The PDK used here is IHP SG13G2 with a modified .lib file: the timing, capacitance and power values were changed, while the .lef, .gds and wire RC files are unchanged. All results below are for the modified .lib, and differ from what the original PDK gives.

===== src/rtl/intr_ctrl_pkg.sv =====
// rtl/intr_ctrl_pkg.sv - shared state encoding and defaults for intr_ctrl
// Contents:
//   NUM_IRQ_DEFAULT : default number of hardware interrupt lines
//   state_e         : interrupt controller FSM state encoding
package intr_ctrl_pkg;

    localparam int NUM_IRQ_DEFAULT = 8;

    typedef enum logic [1:0] {
        IDLE     = 2'd0,
        WAIT_MEM = 2'd1,
        REQ      = 2'd2,
        SERVICE  = 2'd3
    } state_e;

endpackage


===== src/rtl/intr_sync.sv =====
// rtl/intr_sync.sv - per-line synchronizer for external interrupt lines
// Macro INTR_SYNC_EN: defined -> two-flop synchronizer per line,
//                     undefined -> single register stage (synchronous sources).
// Ports:
//   clk      : rising-edge clock
//   resetn   : asynchronous active-low reset, clears every stage
//   async_in : raw interrupt lines
//   sync_out : sampled interrupt lines
module intr_sync
    import intr_ctrl_pkg::*;
#(
    parameter int WIDTH = NUM_IRQ_DEFAULT
) (
    input  logic             clk,
    input  logic             resetn,
    input  logic [WIDTH-1:0] async_in,
    output logic [WIDTH-1:0] sync_out
);

`ifdef INTR_SYNC_EN
    // First stage may go metastable; only the second stage is consumed.
    logic [WIDTH-1:0] meta_q;
    logic [WIDTH-1:0] meta_d;
    logic [WIDTH-1:0] sync_q;
    logic [WIDTH-1:0] sync_d;

    always_comb begin
        meta_d = async_in;
        sync_d = meta_q;
    end

    always_ff @(posedge clk or negedge resetn) begin
        if (!resetn) begin
            meta_q <= '0;
            sync_q <= '0;
        end else begin
            meta_q <= meta_d;
            sync_q <= sync_d;
        end
    end
`else
    logic [WIDTH-1:0] sync_q;
    logic [WIDTH-1:0] sync_d;

    always_comb begin
        sync_d = async_in;
    end

    always_ff @(posedge clk or negedge resetn) begin
        if (!resetn) begin
            sync_q <= '0;
        end else begin
            sync_q <= sync_d;
        end
    end
`endif

    assign sync_out = sync_q;

endmodule


===== src/rtl/intr_ctrl.sv =====
// rtl/intr_ctrl.sv - interrupt controller: line sampling, masking, priority and request FSM
// Macro INTR_SYNC_EN selects the synchronizer depth inside intr_sync (2 when
// defined, 1 otherwise); request latency from a line edge is depth + 1 cycles.
// Ports:
//   clk       : rising-edge clock
//   resetn    : asynchronous active-low reset
//   ext_intr  : level-sensitive hardware interrupt lines
//   crmd_ie   : global interrupt enable
//   ecfg_lie  : per-line enable mask
//   lsu_busy  : a load/store is outstanding
//   intr_ack  : core took the interrupt exception
//   ertn      : core committed an ertn
//   intr_req  : interrupt request to the core
//   intr_code : index of the requested line
//   estat_is  : sampled line status
//   mem_hold  : blocks issue of new memory ops
module intr_ctrl
    import intr_ctrl_pkg::*;
#(
    parameter int NUM_IRQ = NUM_IRQ_DEFAULT
) (
    input  logic                       clk,
    input  logic                       resetn,
    input  logic [NUM_IRQ-1:0]         ext_intr,
    input  logic                       crmd_ie,
    input  logic [NUM_IRQ-1:0]         ecfg_lie,
    input  logic                       lsu_busy,
    input  logic                       intr_ack,
    input  logic                       ertn,
    output logic                       intr_req,
    output logic [$clog2(NUM_IRQ)-1:0] intr_code,
    output logic [NUM_IRQ-1:0]         estat_is,
    output logic                       mem_hold
);

    localparam int CW = $clog2(NUM_IRQ);

    logic [NUM_IRQ-1:0] s_irq;
    logic [NUM_IRQ-1:0] pending;
    logic               any_pending;
    logic [CW-1:0]      low_idx;

    state_e             state_q;
    state_e             state_d;
    logic [CW-1:0]      code_q;
    logic [CW-1:0]      code_d;

    intr_sync #(
        .WIDTH (NUM_IRQ)
    ) u_sync (
        .clk      (clk),
        .resetn   (resetn),
        .async_in (ext_intr),
        .sync_out (s_irq)
    );

    assign pending     = s_irq & ecfg_lie & {NUM_IRQ{crmd_ie}};
    assign any_pending = |pending;

    // Lowest-numbered line wins: scan downwards so the last hit is the lowest.
    always_comb begin
        low_idx = '0;
        for (int i = NUM_IRQ - 1; i >= 0; i--) begin
            if (pending[i]) begin
                low_idx = CW'(i);
            end
        end
    end

    always_comb begin
        state_d = state_q;
        code_d  = code_q;
        case (state_q)
            IDLE: begin
                if (any_pending) begin
                    state_d = lsu_busy ? WAIT_MEM : REQ;
                end
            end
            WAIT_MEM: begin
                if (!any_pending) begin
                    state_d = IDLE;
                end else if (!lsu_busy) begin
                    state_d = REQ;
                end
            end
            REQ: begin
                // An ack in the same cycle as withdrawal still counts as taken.
                if (intr_ack) begin
                    state_d = SERVICE;
                end else if (!any_pending) begin
                    state_d = IDLE;
                end
            end
            SERVICE: begin
                if (ertn) begin
                    state_d = IDLE;
                end
            end
            default: begin
                state_d = IDLE;
            end
        endcase

        // Code is captured only on entry so it stays stable for the whole request.
        if ((state_d == REQ) && (state_q != REQ)) begin
            code_d = low_idx;
        end
    end

    always_ff @(posedge clk or negedge resetn) begin
        if (!resetn) begin
            state_q <= IDLE;
            code_q  <= '0;
        end else begin
            state_q <= state_d;
            code_q  <= code_d;
        end
    end

    // Outputs decode straight from flops so reset clears them asynchronously.
    assign intr_req  = (state_q == REQ);
    assign mem_hold  = (state_q == WAIT_MEM) || (state_q == REQ);
    assign intr_code = code_q;
    assign estat_is  = s_irq;

endmodule


===== config.mk =====
export PLATFORM = ihp-sg13g2
export DESIGN_NAME = intr_ctrl
export DESIGN_NICKNAME = d
export VERILOG_FILES = /design/src/rtl/intr_ctrl_pkg.sv /design/src/rtl/intr_sync.sv /design/src/rtl/intr_ctrl.sv
export SDC_FILE = /design/constraint.sdc
export NUM_CORES = 1
export LEC_CHECK = 0
export ABC_AREA = 1
export BUFFER_PORTS_ARGS = -buffer_cell sg13g2_buf_2
export CAP_MARGIN = 40
export CORE_AREA = 25 25 88 91
export CTS_BUF_LIST = sg13g2_buf_4 sg13g2_buf_8
export DETAILED_ROUTE_END_ITERATION = 12
export DIE_AREA = 0 0 113 116
export LIB_FILES = /design/modified/sg13g2_stdcell_typ_1p20V_25C.lib
export SYNTH_ARGS = -nofsm -noshare
export SYNTH_HDL_FRONTEND = slang
export SYNTH_SLANG_ARGS = --single-unit

===== constraint.sdc =====
create_clock -name clk -period 0.8 [get_ports clk]
set_clock_uncertainty 0.15 [all_clocks]
set_input_delay 0.04 -clock clk [delete_from_list [all_inputs] [get_ports clk]]
set_output_delay 0.04 -clock clk [all_outputs]
set_load 0.05 [all_outputs]

===== ihp-sg13g2_excerpts/config.mk =====
# From ihp-sg13g2/config.mk (excerpt)
# A value set with ?= is a default, which the design's own settings replace.
export DONT_USE_CELLS += \
sg13g2_lgcp_1 \
sg13g2_sighold \
sg13g2_slgcp_1 \
sg13g2_dfrbp_2
export CORE_MARGIN ?= 17.5
export PLACE_DENSITY ?= 0.65
export MIN_ROUTING_LAYER    ?= Metal2
export MAX_ROUTING_LAYER    ?= Metal5

===== ihp-sg13g2_excerpts/tech.lef =====
# From ihp-sg13g2/lef/sg13g2_tech.lef (excerpt)
LAYER Metal2
  TYPE ROUTING ;
  DIRECTION VERTICAL ;
  PITCH 0.48 ;
  WIDTH 0.20 ;
END Metal2
LAYER Metal3
  TYPE ROUTING ;
  DIRECTION HORIZONTAL ;
  PITCH 0.42 ;
  WIDTH 0.20 ;
END Metal3
LAYER Metal4
  TYPE ROUTING ;
  DIRECTION VERTICAL ;
  PITCH 0.48 ;
  WIDTH 0.20 ;
END Metal4
LAYER Metal5
  TYPE ROUTING ;
  DIRECTION HORIZONTAL ;
  PITCH 0.42 ;
  WIDTH 0.20 ;
END Metal5
# From ihp-sg13g2/lef/sg13g2_stdcell.lef (excerpt)
SITE CoreSite
  CLASS CORE ;
  SIZE 0.48 BY 3.78 ;
END CoreSite

===== ihp-sg13g2_excerpts/setRC.tcl =====
# From ihp-sg13g2/setRC.tcl (excerpt)
# kohm/um and pF/um, for estimates until the routed wires are extracted.
set_layer_rc -layer Metal2 -resistance 2.53519E-03 -capacitance 1.69121E-04
set_layer_rc -layer Metal3 -resistance 1.54329E-03 -capacitance 1.82832E-04
set_layer_rc -layer Metal4 -resistance 6.31424E-04 -capacitance 1.66454E-04
set_layer_rc -layer Metal5 -resistance 6.84051E-04 -capacitance 8.57431E-05
set_wire_rc -signal -resistance 2.07259E-03 -capacitance 1.73072E-04
set_wire_rc -clock -resistance 2.48603E-03 -capacitance 1.44812E-04

===== ihp-sg13g2_excerpts/modified/cells.lib =====
/* Modified .lib (not the original IHP SG13G2 values) */
/* Excerpt of the modified library that the flow read. Cells: for some kinds of gate, the type with
   the most total area after synthesis (run 1). Some cells of the worst setup path after layout (run
   1) are included. Delay tables are given for some arcs of that path, cut to the rows and columns
   near its slews and loads. Further tables are examples, with their first few index points only.
   Everything else is left out. */
/* /design/modified/sg13g2_stdcell_typ_1p20V_25C.lib (modified) */
library (sg13g2_stdcell_typ_1p20V_25C) {
  delay_model : table_lookup;
  capacitive_load_unit (1,pf);
  leakage_power_unit : "1pW";
  time_unit : "1ns";
  voltage_unit : "1V";
  input_threshold_pct_fall : 50;
  input_threshold_pct_rise : 50;
  nom_voltage : 1.2;
  output_threshold_pct_fall : 50;
  output_threshold_pct_rise : 50;
  slew_lower_threshold_pct_fall : 20;
  slew_lower_threshold_pct_rise : 20;
  slew_upper_threshold_pct_fall : 80;
  slew_upper_threshold_pct_rise : 80;
  power_lut_template (POWER_7x7ds1) {
    variable_1 : input_transition_time;
    variable_2 : total_output_net_capacitance;
  }
  lu_table_template (TIMING_DELAY_7x7ds1) {
    variable_1 : input_net_transition;
    variable_2 : total_output_net_capacitance;
  }
  power_lut_template (passive_POWER_7x1ds1) {
    variable_1 : input_transition_time;
  }
  cell (sg13g2_a21oi_1) {
    area : 9.072;
    cell_leakage_power : 83.5682;
    pin (Y) {
      direction : "output";
      function : "!((A1*A2)+B1)";
      timing () {
        related_pin : "A1";
        timing_sense : negative_unate;
        timing_type : combinational;
        cell_rise (TIMING_DELAY_7x7ds1) {
          index_1 ("0.0186, 0.0966");
          index_2 ("0.001, 0.0234, 0.039");
          values ( \
            "0.045972, 0.175129, 0.263361", \
            "0.0711948, 0.206939, 0.295587" \
          );
        }
      }
    }
    pin (A1) {
      direction : "input";
      capacitance : 0.00232072;
      rise_capacitance : 0.00229916;
      fall_capacitance : 0.00234228;
    }
    pin (A2) {
      direction : "input";
      capacitance : 0.00234811;
      rise_capacitance : 0.00238378;
      fall_capacitance : 0.00231243;
    }
    pin (B1) {
      direction : "input";
      capacitance : 0.00221628;
      rise_capacitance : 0.00227058;
      fall_capacitance : 0.002162;
    }
  }
  cell (sg13g2_dfrbpq_1) {
    area : 48.9888;
    cell_leakage_power : 321.625;
    pin (Q) {
      direction : "output";
      function : "IQ";
    }
    pin (CLK) {
      direction : "input";
      capacitance : 0.00276968;
      rise_capacitance : 0.00296935;
      fall_capacitance : 0.00253673;
      internal_power () {
        rise_power (passive_POWER_7x1ds1) {
          index_1 ("0.0186, 0.0966");
          values ( \
            "0.0102735, 0.00991427" \
          );
        }
      }
    }
    pin (D) {
      direction : "input";
      capacitance : 0.00141962;
      rise_capacitance : 0.00140953;
      fall_capacitance : 0.00142972;
    }
    pin (RESET_B) {
      direction : "input";
      capacitance : 0.00508666;
      rise_capacitance : 0.00509659;
      fall_capacitance : 0.00507838;
    }
    ff (IQ,IQN) {
      clear : "RESET_B'";
      clocked_on : "CLK";
      next_state : "D";
    }
  }
  cell (sg13g2_dfrbpq_2) {
    area : 50.8032;
    pin (Q) {
      direction : "output";
      function : "IQ";
      timing () {
        related_pin : "CLK";
        timing_sense : non_unate;
        timing_type : rising_edge;
        cell_rise (TIMING_DELAY_7x7ds1) {
          index_1 ("0.0186, 0.0966");
          index_2 ("0.001, 0.0468, 0.078");
          values ( \
            "0.107187, 0.153117, 0.180995", \
            "0.131218, 0.177142, 0.204999" \
          );
        }
      }
    }
    pin (CLK) {
      direction : "input";
      capacitance : 0.00277906;
      rise_capacitance : 0.00297907;
      fall_capacitance : 0.00254571;
    }
    pin (D) {
      direction : "input";
      capacitance : 0.00142328;
      rise_capacitance : 0.00141333;
      fall_capacitance : 0.00143324;
    }
    pin (RESET_B) {
      direction : "input";
      capacitance : 0.00513072;
      rise_capacitance : 0.00514108;
      fall_capacitance : 0.00512209;
    }
    ff (IQ,IQN) {
      clear : "RESET_B'";
      clocked_on : "CLK";
      next_state : "D";
    }
  }
  cell (sg13g2_inv_1) {
    area : 5.4432;
    cell_leakage_power : 49.1425;
    pin (Y) {
      direction : "output";
      function : "!(A)";
      timing () {
        related_pin : "A";
        timing_sense : negative_unate;
        timing_type : combinational;
        cell_rise (TIMING_DELAY_7x7ds1) {
          index_1 ("0.0186, 0.0966, 0.174");
          index_2 ("0.001, 0.0234, 0.039");
          values ( \
            "0.0178913, 0.0738603, 0.111479", \
            "0.0346551, 0.11082, 0.149938", \
            "0.0430296, 0.140096, 0.183776" \
          );
        }
      }
    }
    pin (A) {
      direction : "input";
      capacitance : 0.00243733;
      rise_capacitance : 0.00248132;
      fall_capacitance : 0.00239335;
    }
  }
  cell (sg13g2_nand2_1) {
    area : 7.2576;
    cell_leakage_power : 62.5591;
    pin (Y) {
      direction : "output";
      function : "!(A*B)";
      timing () {
        related_pin : "A";
        timing_sense : negative_unate;
        timing_type : combinational;
        cell_rise (TIMING_DELAY_7x7ds1) {
          index_1 ("0.0186, 0.0966");
          index_2 ("0.001, 0.0234");
          values ( \
            "0.0170385, 0.0651452", \
            "0.0327792, 0.0971347" \
          );
        }
      }
      internal_power () {
        related_pin : "B";
        rise_power (POWER_7x7ds1) {
          index_1 ("0.0186, 0.0966");
          index_2 ("0.001, 0.0234");
          values ( \
            "0.00339513, 0.00365192", \
            "0.00312961, 0.00341498" \
          );
        }
      }
    }
    pin (A) {
      direction : "input";
      capacitance : 0.00308795;
      rise_capacitance : 0.00313257;
      fall_capacitance : 0.00304332;
    }
    pin (B) {
      direction : "input";
      capacitance : 0.00318659;
      rise_capacitance : 0.00331275;
      fall_capacitance : 0.00306041;
    }
  }
  cell (sg13g2_nand3_1) {
    area : 9.072;
    pin (Y) {
      direction : "output";
      function : "!(A*B*C)";
      timing () {
        related_pin : "A";
        timing_sense : negative_unate;
        timing_type : combinational;
        cell_fall (TIMING_DELAY_7x7ds1) {
          index_1 ("0.0186, 0.0966, 0.174");
          index_2 ("0.001, 0.0234");
          values ( \
            "0.0329472, 0.135182", \
            "0.0520654, 0.162811", \
            "0.0642249, 0.189247" \
          );
        }
      }
      timing () {
        related_pin : "B";
        timing_sense : negative_unate;
        timing_type : combinational;
        cell_fall (TIMING_DELAY_7x7ds1) {
          index_1 ("0.0186, 0.0966");
          index_2 ("0.001, 0.0234");
          values ( \
            "0.0399861, 0.141482", \
            "0.0594757, 0.167299" \
          );
        }
      }
    }
    pin (A) {
      direction : "input";
      capacitance : 0.00308135;
      rise_capacitance : 0.00311984;
      fall_capacitance : 0.00304287;
    }
    pin (B) {
      direction : "input";
      capacitance : 0.00322015;
      rise_capacitance : 0.00333295;
      fall_capacitance : 0.00310735;
    }
    pin (C) {
      direction : "input";
      capacitance : 0.00318771;
      rise_capacitance : 0.00331727;
      fall_capacitance : 0.00305816;
    }
  }
  cell (sg13g2_nor2_2) {
    area : 10.8864;
    pin (Y) {
      direction : "output";
      function : "!(A+B)";
      timing () {
        related_pin : "B";
        timing_sense : negative_unate;
        timing_type : combinational;
        cell_fall (TIMING_DELAY_7x7ds1) {
          index_1 ("0.0186, 0.0966");
          index_2 ("0.001, 0.0234");
          values ( \
            "0.0148178, 0.0357078", \
            "0.028975, 0.0652873" \
          );
        }
      }
    }
    pin (A) {
      direction : "input";
      capacitance : 0.00533905;
      rise_capacitance : 0.00529699;
      fall_capacitance : 0.00538112;
    }
    pin (B) {
      direction : "input";
      capacitance : 0.00515597;
      rise_capacitance : 0.00529103;
      fall_capacitance : 0.00502091;
    }
  }
  cell (sg13g2_nor2b_1) {
    area : 9.072;
    cell_leakage_power : 162.823;
    pin (Y) {
      direction : "output";
      function : "!(A+!B_N)";
      internal_power () {
        related_pin : "B_N";
        rise_power (POWER_7x7ds1) {
          index_1 ("0.0186, 0.0966, 0.174");
          index_2 ("0.001, 0.0234");
          values ( \
            "0.00585023, 0.00607449", \
            "0.00571664, 0.0060037", \
            "0.00567193, 0.00593558" \
          );
        }
      }
    }
    pin (A) {
      direction : "input";
      capacitance : 0.0026896;
      rise_capacitance : 0.00275759;
      fall_capacitance : 0.00262161;
    }
    pin (B_N) {
      direction : "input";
      capacitance : 0.00208466;
      rise_capacitance : 0.00211244;
      fall_capacitance : 0.00205688;
    }
  }
  cell (sg13g2_xor2_1) {
    area : 14.5152;
    cell_leakage_power : 142.309;
    pin (X) {
      direction : "output";
      function : "(A^B)";
      timing () {
        related_pin : "A";
        timing_sense : non_unate;
        timing_type : combinational;
        cell_rise (TIMING_DELAY_7x7ds1) {
          index_1 ("0.0186, 0.0966, 0.174");
          index_2 ("0.001, 0.0234, 0.039");
          values ( \
            "0.0458064, 0.14872, 0.219206", \
            "0.0681249, 0.174538, 0.245253", \
            "0.081783, 0.196271, 0.267578" \
          );
        }
      }
    }
    pin (A) {
      direction : "input";
      capacitance : 0.00586018;
      rise_capacitance : 0.00592992;
      fall_capacitance : 0.00579042;
    }
    pin (B) {
      direction : "input";
      capacitance : 0.00523832;
      rise_capacitance : 0.00532111;
      fall_capacitance : 0.00515554;
    }
  }
}

# results with the modified .lib
---- The excerpt's cells in the synthesized netlist (run 1) ----
instances and area
  cell                          count  area (sq um)
  dfrbpq_1                      13     636.9
  nand2_1                       23     166.9
  nand3_1                       9      81.6
  nor2b_1                       6      54.4
  nor2_2                        2      21.8
  xor2_1                        1      14.5
  inv_1                         2      10.9
  a21oi_1                       1      9.1
  types not in the excerpt (4)  6      52.6
  all cells                     63     1048.7

---- Slew, load and delay along the final worst setup path (run 1) ----
With extracted wires. A load is pins plus wire; the timer also models wire resistance, so a delay can differ from the table's value at that load.
launch
  path kind ............................... register to register
  clock arrival at the launching flip-flop .. 0.2007 ns
arc by arc
  cell      timing arc  transitions   wire delay to the input (ns)  slew at the input (ns)  load (pF)  arc delay (ns)  arrival at the output (ns)
  dfrbpq_2  CLK -> Q    rise -> rise  0.0000                        0.0550                  0.0096     0.1270          0.3277
  nand3_1   B -> Y      rise -> fall  0.0001                        0.0218                  0.0134     0.0968          0.4246
  nand2_2   B -> Y      fall -> rise  0.0002                        0.1013                  0.0091     0.0486          0.4734
  nor2_2    B -> Y      rise -> fall  0.0001                        0.0346                  0.0118     0.0292          0.5027
  nand2_2   A -> Y      fall -> rise  0.0001                        0.0231                  0.0076     0.0234          0.5262
  nand3_1   A -> Y      rise -> fall  0.0000                        0.0214                  0.0192     0.1170          0.6432
  nor2b_1   A -> Y      fall -> rise  0.0002                        0.1326                  0.0038     0.0623          0.7057
  nand2_1   A -> Y      rise -> fall  0.0000                        0.0515                  0.0036     0.0387          0.7444
  nand2_1   A -> Y      fall -> rise  0.0000                        0.0285                  0.0017     0.0207          0.7651
end of the path
  arrival ................................. 0.7651 ns
  required time ........................... 0.7823 ns
  setup slack ............................. 0.0172 ns

# results with the modified .lib
==> qor.csv, run 1 <==
stage,metric,value,unit
run_status,status,finished with violations,
run_status,failing checks,negative hold slack,
pwr,worst ir drop on vdd,9500,uV
synthesis,Cells after Synth,63,
setup_path,Worst Setup Start Kind,flop,
setup_path,worst-path maximum fanout,5,
route,Post-DRT Antenna Nets,0,
sta,Worst-Margin Slew,0.206,ns
route,DR vias/cell,4.66,
placed_design,IO buf count,34,
clocking,CTS tree,built,
setup_path,worst flop-to-flop path startpoint,u_sync.sync_out[3],
clocking,TritonCTS sink count,13,
floorplanning,die span in x,113,um
sta,min cycle time layout,0.783,ns
floorplanning,chip height,116,um
setup_path,kind of critical path,reg2reg,
sta,Hold Slack,-0.0960,ns
setup_path,critical path capture point type,flop,
route,detailed-route via count,578,
placed_design,DP HPWL,2240,um
route,Pre-antenna DRT Iters,2,
synthesis,Post-Syn Area,1050,sq um
floorplanning,Well Taps,0,
route,wire per inst,23.0,um
route,total wire length,2860,um
synthesis,top cell type's share of synthesized area,0.607,
synthesis,leading area contributor after synthesis,dfrbpq_1,
floorplanning,I/O Pins,35,
setup_path,Critical Path Source,u_sync.sync_out[3],
pwr,Tot Pwr,2.41,mW
floorplanning,Initial Util,0.262,
pwr,pwr/cell area,1370,nW/um^2
global_route,largest net degree at the start of global routing,9,
setup_path,FF-to-FF End,intr_code[0],
clocking,Clock Path Buffers,2,
setup_path,Critical Path RT,0.78,ns
sta,final setup fails,0,
global_route,GR Overflow Total,0,
setup_path,Reg2Reg Depth,8,
global_route,vias in the first global route,566,
pwr,leakage power,163,nW
clocking,clock root buffer,buf_4,
synthesis,Yosys cell types,12,
floorplanning,Core ar.,4010,sq um
synthesis,mean area per synthesized cell,16.6,sq um
synthesis,Synth Register Bits,13,
global_route,gr usage total,0.0306,
global_route,first-pass GRT wire length,4120,um
finish,Ant. Diodes,0,
finish,"commonest non-fill, non-tap cell in the layout",buf_2,
pwr,Flop pwr share,0.427,
floorplanning,row count,17,
finish,Fillers,254,
floorplanning,die area,13100,sq um
flow_run,Max Cap Viol,0,
pwr,Int Pwr,1.74,mW
global_route,initial antenna violation count,0,
pwr,Psw,0.670,mW
route,wire length on Metal3,743,um
sta,RSZ-0062 raised after global routing,true,
route,uppermost layer routed,Metal4,
clocking,"Clk Latency, worst-skew pair",0.20,ns
setup_path,Worst Setup EP,intr_code[0],
min_path,worst min path class,in2reg,
placed_design,RePlAce Congestion,0.472,
setup_path,critical path arrival,0.77,ns
route,number of DRC markers in iteration 0,33,
placed_design,DP Area,1430,sq um
finish,share of layout cells above drive strength 1,0.435,
sta,pins over their fanout limit,0,
synthesis,Synth area leaders,"dfrbpq_1, nand2_1, nand3_1, nor2b_1, nor2_1",
clocking,clock transition at the registers of the reported paths,0.05,ns
pwr,power share of the clock group,0.151,
sta,final hold vios,4,
setup_path,"setup slack, reg-to-reg",0.02,ns
clocking,H-tree Lvls,1,
sta,period utilisation layout,0.979,
clocking,CTS Hold Bufs,12,
finish,final core occ,0.437,
route,Metal4 routed WL,33,um
synthesis,Synth Warn #,1,
finish,"commonest cells after routing, fill and taps aside","buf_2, nand2_1, dlygate4sd3_1",
finish,"Design Area, Final",1750,sq um
route,# DRC,0,
synthesis,sequential share of the synthesized area,0.607,
route,wl on Metal2,2080,um
sta,Rel. slew slack,0.918,
synthesis,syn_nets,85,
sta,Final Slew Violations,0,
finish,area delta synth->final,67.0,%
sta,Max Clock Freq,1.28,GHz
clocking,number of CTS-inserted buffers,3,
pwr,combinational cell fraction of total power,0.421,
pwr,Net Sw Frac,0.278,
finish,final net count,147,
[metrics by stage]
stage	setup WS [ns]	TNS [ns]	instances
finish	0.0172	0	124
global route	-0.0477	-0.122	124
CTS	0.00359	0	118
detailed placement	-0.0713	-0.162	102
global placement	-0.0406	-0.0673	102
floorplan	0.000675	0	63
[power by group through the flow]
| stage | logic, mW | clock network (mW) | registers [mW] |
|---|---|---|---|
| 5_1_grt | 1.08 | 0.405 | 1.04 |
| 3_5_place_dp | 0.849 | 0 | 1.04 |
| 3_3_place_gp | 0.842 | 0 | 1.03 |
| 4_1_cts | 0.961 | 0.376 | 1.03 |
| 6_report | 1.01 | 0.364 | 1.03 |
| 2_1_floorplan | 0.416 | 0 | 1.15 |
[critical path, stage by stage (launching register included)]
cell and delay, ns:
dfrbpq_2 0.13, nand3_1 0.10, nand2_2 0.05, nor2_2 0.03
nand2_2 0.02, nand3_1 0.12, nor2b_1 0.06, nand2_1 0.04
nand2_1 0.02
[registers in the layout, indices dropped and copies added (netlist names)]
name             cells
u_sync.sync_out      8
intr_code            3
state_q              2
[routing by layer]
layer | vias up | track usage
Metal5 | - | 0
Metal4 | 0 | 0
Metal3 | 2 | 0.0286
Metal2 | 241 | 0.102
Metal1 | 335 | -
[worst min path at each step]
stage,from,to,slack [ns],cells after the start
after detailed placement,ext_intr[2],u_sync.sync_out[2],-0.02,1
after CTS,lsu_busy,state_q[0],-0.11,4
final,lsu_busy,state_q[0],-0.1,4
after floorplan,ext_intr[0],u_sync.sync_out[0],-0.09,0
after global placement,ext_intr[4],u_sync.sync_out[4],-0.02,1
after global routing,lsu_busy,state_q[0],-0.1,4
[synthesized netlist by cell type]
cell	number
a21oi_1	1
dfrbpq_1	13
inv_1	2
nand2_1	23
nand2_2	1
nand2b_1	1
nand3_1	9
nand4_1	1
nor2_1	3
nor2_2	2
nor2b_1	6
xor2_1	1
[repair_timing]
item,CTS,global route
endpoints found under the hold margin,19,2
gates resized for setup,2,6
setup buffers,0,6
endpoints found under the setup margin,2,5
pin swaps,0,1
[final cells by class]
| class | count | area [sq um] | area share |
|---|---|---|---|
| Clock buffer | 3 | 43.5 | 0.0249 |
| Clock inverter | 1 | 5.44 | 0.00311 |
| Inverter | 2 | 10.9 | 0.00622 |
| Multi-Input combinational cell | 48 | 419 | 0.239 |
| Sequential cell | 13 | 651 | 0.372 |
| Timing Repair Buffer | 57 | 621 | 0.354 |
[cell families after synthesis]
| family | count (synthesis) | share of synthesized area |
|---|---|---|
| AO/OA/AOI/OAI | 1 | 0.00865 |
| AND/OR/NAND/NOR | 46 | 0.360 |
| XOR/XNOR | 1 | 0.0138 |
| flip-flops | 13 | 0.607 |
| buffers and inverters | 2 | 0.0104 |
(Power assumes the default switching activity.)
==> run 2: changes to the inputs <==
--- a/config.mk
+++ b/config.mk
@@ -13,6 +13,7 @@
 export DETAILED_ROUTE_END_ITERATION = 12
 export DIE_AREA = 0 0 113 116
 export LIB_FILES = /design/modified/sg13g2_stdcell_typ_1p20V_25C.lib
+export SLEW_MARGIN = 20
 export SYNTH_ARGS = -nofsm -noshare
 export SYNTH_HDL_FRONTEND = slang
 export SYNTH_SLANG_ARGS = --single-unit
==> constraint.sdc (replaced) <==
create_clock -name clk -period 0.8 [get_ports clk]
set_clock_uncertainty 0.15 [all_clocks]
set_input_delay 0.08 -clock clk [delete_from_list [all_inputs] [get_ports clk]]
set_output_delay 0.08 -clock clk [all_outputs]
set_load 0.05 [all_outputs]
# results with the modified .lib
==> run 2 against run 1 <==
Compared with the run above: the flow still finishes with violations (negative hold slack); cell area is 0.31% higher; cell count is 1.6% higher; non-clock buffer count is 2 higher; worst hold slack better by 0.025 ns; setup slack worse by 0.011 ns; combinational power is 8% higher; critical path type is now reg2out.
==> qor.csv, run 2 (synthesis results as in run 1) <==
stage,metric,value,unit
floorplanning,I/O Pins,35,
pwr,worst ir drop on vdd,33900,uV
floorplanning,Initial Util,0.262,
clocking,TritonCTS sink count,13,
route,wire per inst,21.4,um
global_route,vias in the first global route,607,
clocking,clock root buffer,buf_4,
finish,multi-input logic area,415,sq um
sta,Max Clock Freq,1.26,GHz
route,Post-DRT Antenna Nets,0,
setup_path,slowest cell on the critical path,dfrbpq_2,
setup_path,Critical Path RT,0.57,ns
route,wl on Metal2,2000,um
pwr,combinational cell fraction of total power,0.439,
sta,Hold Slack,-0.0708,ns
run_status,failing checks,negative hold slack,
route,number of DRC markers in iteration 0,45,
sta,final hold vios,7,
sta,setup_tns,0,ns
global_route,largest net degree at the start of global routing,9,
pwr,Flop pwr share,0.418,
sta,Rel. slew slack,0.943,
route,detailed-route via count,572,
finish,share of layout cells above drive strength 1,0.437,
finish,"commonest non-fill, non-tap cell in the layout",buf_2,
global_route,gr usage total,0.0310,
setup_path,kind of critical path,reg2out,
sta,Worst-Margin Slew,0.142,ns
finish,max reg flops,8,
finish,final net count,149,
setup_path,critical path arrival,0.56,ns
sta,period utilisation layout,0.993,
clocking,"Clk Latency, worst-skew pair",0.20,ns
global_route,first-pass GRT wire length,4240,um
min_path,worst min path class,in2reg,
setup_path,Worst Setup Start Kind,flop,
route,Metal4 routed WL,10,um
floorplanning,Well Taps,0,
setup_path,crit-path cells,"xor2_1, buf_8",
clocking,H-tree Lvls,1,
pwr,Psw,0.665,mW
sta,pins over their fanout limit,0,
clocking,clock transition at the registers of the reported paths,0.05,ns
sta,Final Slew Violations,0,
floorplanning,chip height,116,um
route,# DRC,0,
clocking,CTS Hold Bufs,10,
floorplanning,row count,17,
sta,final setup fails,0,
floorplanning,Core ar.,4010,sq um
setup_path,critical path's largest stage delay,0.13,ns
pwr,pwr/cell area,1410,nW/um^2
placed_design,IO buf count,34,
pwr,Int Pwr,1.81,mW
finish,"commonest cells after routing, fill and taps aside","buf_2, nand2_1, buf_1",
sta,Setup WS post-layout,0.00576,ns
global_route,GR Overflow Total,0,
sta,RSZ-0062 raised after global routing,true,
floorplanning,die area,13100,sq um
route,wire length on Metal3,690,um
run_status,status,finished with violations,
setup_path,worst-path maximum fanout,3,
clocking,CTS tree,built,
finish,area delta synth->final,67.5,%
route,DR vias/cell,4.54,
global_route,initial antenna violation count,0,
sta,min cycle time layout,0.794,ns
placed_design,pre-CTS setup slack,-0.107,ns
placed_design,RePlAce Congestion,0.472,
setup_path,CP bufs+invs,1,
clocking,Clock Path Buffers,2,
finish,Fillers,256,
placed_design,DP HPWL,2310,um
setup_path,"delay-heaviest family, CP",flip-flops,
setup_path,critical path capture point type,primary output,
finish,Ant. Diodes,0,
pwr,power share of the clock group,0.143,
finish,sequential cell area,655,sq um
flow_run,Max Cap Viol,0,
route,total wire length,2700,um
clocking,number of CTS-inserted buffers,3,
floorplanning,die span in x,113,um
pwr,Net Sw Frac,0.269,
pwr,leakage power,162,nW
route,Pre-antenna DRT Iters,4,
-- run 2: power groups by stage --
| stage | sequential (mW) | clock (mW) | combinational [mW] |
|---|---|---|---|
| 2_1_floorplan | 1.15 | 0 | 0.416 |
| 3_3_place_gp | 1.03 | 0 | 0.856 |
| 3_5_place_dp | 1.04 | 0 | 0.861 |
| 4_1_cts | 1.04 | 0.368 | 1.09 |
| 5_1_grt | 1.05 | 0.393 | 1.15 |
| 6_report | 1.04 | 0.354 | 1.09 |
-- run 2: timing repair --
action / in CTS / in global routing
hold endpoints to repair: 16 / 7
pin swaps: 1 / 4
setup endpoints to repair: 2 / 4
setup buffers: 0 / 1
gates resized for setup: 6 / 4
-- run 2: worst min-delay path, cell delays in order --
cell	delay, ns
buf_2	0.06
nor2b_1	0.06
nand2_1	0.03
nand2_1	0.03
-- run 2: metrics by stage --
stage | utilization | hold WS (ns) | instance area, sq um | power, mW | std cells
floorplan | - | -0.0494 | 1070 | 1.57 | 63
global placement | 0.372 | 0.0159 | 1490 | 1.89 | 111
detailed placement | 0.372 | 0.0157 | 1490 | 1.90 | 111
CTS | 0.433 | -0.0741 | 1740 | 2.50 | 125
global route | 0.438 | -0.0674 | 1760 | 2.59 | 126
finish | 0.438 | -0.0708 | 1760 | 2.48 | 126
-- run 2: worst paths after layout --
path,from,end,slack (ns),cells after the start
min reg2reg,intr_code[2],intr_code[2],0.04,2
min,lsu_busy,state_q[0],-0.07,4
min in group asynchronous,resetn,u_sync.sync_out[6],-0.04,1
max,state_q[0],mem_hold,0.006,2
max in group asynchronous,resetn,u_sync.sync_out[5],0.40,2
max reg2reg,u_sync.sync_out[3],intr_code[0],0.03,8
-- run 2: routing by layer --
layer | share of wire | vias to the layer above | global-route usage
Metal4 | 0.0037 | 0 | 0
Metal5 | 0 | - | 0
Metal2 | 0.74 | 227 | 0.0988
Metal3 | 0.26 | 6 | 0.0322
Metal1 | - | 339 | -
-- run 2: final cells by class --
| type | instances | share of cell area |
|---|---|---|
| clock inverter | 1 | 0.00310 |
| sequential | 13 | 0.373 |
| multi-input combinational | 48 | 0.237 |
| inverter | 2 | 0.00620 |
| timing repair buffer | 59 | 0.356 |
| clock buffer | 3 | 0.0248 |
==> run 3: changes to the inputs <==
--- a/config.mk
+++ b/config.mk
@@ -5,7 +5,6 @@
 export SDC_FILE = /design/constraint.sdc
 export NUM_CORES = 1
 export LEC_CHECK = 0
-export ABC_AREA = 1
 export BUFFER_PORTS_ARGS = -buffer_cell sg13g2_buf_2
 export CAP_MARGIN = 40
 export CORE_AREA = 25 25 88 91
# results with the modified .lib
==> run 3 against run 2 <==
Compared with the run above: the run ends with negative hold slack, negative setup slack unresolved; clock power is 3% higher; cell area is 9.7% higher; worst hold slack got worse by 0.014 ns; via count increased by 12%; synthesized cell count decreased by 9.5%; utilization grew 4.3 points; critical endpoint is now state_q[0]; largest cell class is now buffers; highest routed layer unchanged.
==> qor.csv, run 3 <==
stage,metric,value,unit
run_status,status,finished with violations,
run_status,failing checks,"negative hold slack, negative setup slack",
floorplanning,Initial Util,0.257,
synthesis,mean area per synthesized cell,18.1,sq um
clocking,"Clk Latency, worst-skew pair",0.20,ns
floorplanning,row count,17,
finish,share of layout cells above drive strength 1,0.432,
synthesis,most common library cells after synthesis,"dfrbpq_1, nand2_1, a21oi_1",
floorplanning,die span in x,113,um
sta,Hold Slack,-0.0845,ns
synthesis,Synth area leaders,"dfrbpq_1, a21oi_1, nand2_1, o21ai_1, a22oi_1",
pwr,pwr/cell area,1370,nW/um^2
route,wire per inst,25.6,um
synthesis,Synth Flop Type,dfrbpq_1,
min_path,worst min path class,in2reg,
floorplanning,chip height,116,um
global_route,first-pass GRT wire length,4770,um
setup_path,crit-path cells,"and2_1, o21ai_1, nand4_1, buf_2, nand2_1, o21ai_1",
route,Pre-antenna DRT Iters,4,
setup_path,critical path's largest stage delay,0.14,ns
setup_path,kind of critical path,reg2reg,
finish,"Design Area, Final",1930,sq um
synthesis,syn_nets,79,
pwr,Net Sw Frac,0.269,
route,DR vias/cell,5.14,
sta,Final Slew Violations,0,
route,total wire length,3200,um
clocking,Clock Path Buffers,2,
clocking,TritonCTS sink count,13,
route,# DRC,0,
synthesis,Cells after Synth,57,
sta,final hold vios,10,
floorplanning,I/O Pins,35,
sta,Max Clock Freq,1.17,GHz
clocking,number of CTS-inserted buffers,3,
clocking,H-tree Lvls,1,
clocking,CTS Hold Bufs,11,
sta,period utilisation layout,1.07,
finish,final net count,148,
sta,final setup fails,4,
placed_design,RePlAce Congestion,0.473,
global_route,vias in the first global route,659,
setup_path,CP bufs+invs,1,
pwr,Flop pwr share,0.403,
synthesis,sequential share of the synthesized area,0.617,
finish,"commonest cells after routing, fill and taps aside","buf_2, buf_8, dlygate4sd3_1",
pwr,Psw,0.710,mW
synthesis,Synth Warn #,1,
global_route,GR Overflow Total,0,
placed_design,DP Area,1470,sq um
route,detailed-route via count,642,
placed_design,DP HPWL,2470,um
setup_path,Critical Path RT,0.78,ns
sta,min cycle time layout,0.855,ns
floorplanning,Well Taps,0,
synthesis,leading area contributor after synthesis,dfrbpq_1,
clocking,clock transition at the registers of the reported paths,0.06,ns
pwr,leakage power,154,nW
setup_path,CP most frequent cell,o21ai_1,
placed_design,pre-CTS setup slack,-0.102,ns
flow_run,Max Cap Viol,0,
pwr,combinational cell fraction of total power,0.459,
global_route,largest net degree at the start of global routing,8,
synthesis,Post-Syn Area,1030,sq um
setup_path,"delay-heaviest family, CP",simple AND/OR/NAND/NOR gates,
sta,pins over their fanout limit,0,
finish,area delta synth->final,86.6,%
route,number of DRC markers in iteration 0,54,
finish,Ant. Diodes,0,
setup_path,critical path arrival,0.84,ns
clocking,clock root buffer,buf_4,
sta,Worst-Margin Slew,0.143,ns
pwr,Int Pwr,1.93,mW
sta,RSZ-0062 raised after global routing,true,
finish,post-route insts no fill,125,
setup_path,worst-path maximum fanout,3,
clocking,CTS tree,built,
pwr,worst ir drop on vdd,7950,uV
synthesis,Yosys cell types,17,
setup_path,critical path capture point type,flop,
floorplanning,die area,13100,sq um
finish,max reg flops,8,
setup_path,slowest cell on the critical path,buf_2,
synthesis,"count leader, synth",dfrbpq_1,
pwr,power share of the clock group,0.139,
floorplanning,Core ar.,4010,sq um
synthesis,top cell type's share of synthesized area,0.617,
synthesis,Synth Register Bits,13,
pwr,Tot Pwr,2.64,mW
setup_path,Worst Setup Start Kind,flop,
global_route,gr usage total,0.0351,
sta,Rel. slew slack,0.943,
global_route,initial antenna violation count,0,
placed_design,IO buf count,34,
finish,"commonest non-fill, non-tap cell in the layout",buf_2,
route,Post-DRT Antenna Nets,0,
placed_design,dpl cells,106,
sta,Setup WS post-layout,-0.0547,ns
## run 3: worst reg2reg max path, stage delays in order, from the launching register on
cell and delay (ns):
dfrbpq_2 0.12, and2_1 0.07, o21ai_1 0.11, nand4_1 0.10, buf_2 0.14, nand2_1 0.04
o21ai_1 0.06
## run 3: per-layer routing
metal	wire [um]	vias to the layer above	GRT usage	part of all wire
Metal1	-	345	-	-
Metal2	2220	287	0.107	0.69
Metal3	911	10	0.0406	0.28
Metal4	77	0	0	0.024
Metal5	0	-	0	0
## run 3: kinds of logic after synthesis
| logic type | after synthesis | synth area share |
|---|---|---|
| and+or+nand+nor | 23 | 0.186 |
| AOI/OAI and AO/OA | 16 | 0.149 |
| xor gates and xnor gates | 1 | 0.0141 |
| buffers and inverters | 3 | 0.0158 |
| muxes | 1 | 0.0176 |
| DFF | 13 | 0.617 |
## run 3: through the flow
stage,TNS [ns],utilization
final,-0.142,0.481
after detailed placement,-0.286,0.367
after global placement,-0.220,0.367
after floorplan,-0.144,-
after CTS,-0.135,0.448
after global routing,-0.524,0.481
## run 3: repair_timing
item	CTS	global route
setup buffers	0	4
resized for setup	16	15
pin swaps	2	2
endpoints found under the hold margin	19	10
endpoints found under the setup margin	10	13
## run 3: power groups by stage
stage | Combinational (mW) | Clock (mW) | Sequential (mW)
floorplan | 0.311 | 0 | 1.20
global placement | 0.777 | 0 | 1.06
detailed placement | 0.792 | 0 | 1.06
CTS | 1.07 | 0.380 | 1.06
global route | 1.28 | 0.407 | 1.07
finish | 1.21 | 0.366 | 1.06
## run 3: final timing paths
| path | from | endpoint | slack [ns] | cells past startpoint |
|---|---|---|---|---|
| hold reg to reg | intr_code[2] | intr_code[2] | 0.05 | 2 |
| setup / recovery | u_sync.sync_out[5] | state_q[0] | -0.05 | 6 |
| setup reg to reg | u_sync.sync_out[5] | state_q[0] | -0.05 | 6 |
| min in group asynchronous | resetn | u_sync.sync_out[6] | -0.04 | 1 |
| max in group asynchronous | resetn | u_sync.sync_out[2] | 0.39 | 2 |
| hold / removal | lsu_busy | state_q[0] | -0.08 | 3 |
## run 3: cell type report
class | instances | area, sq um
clock buffer | 3 | 43.5
fill | 241 | 2080
multi-input combinational | 41 | 401
sequential | 13 | 644
clock inverter | 1 | 5.44
inverter | 3 | 16.3
timing repair buffer | 64 | 816
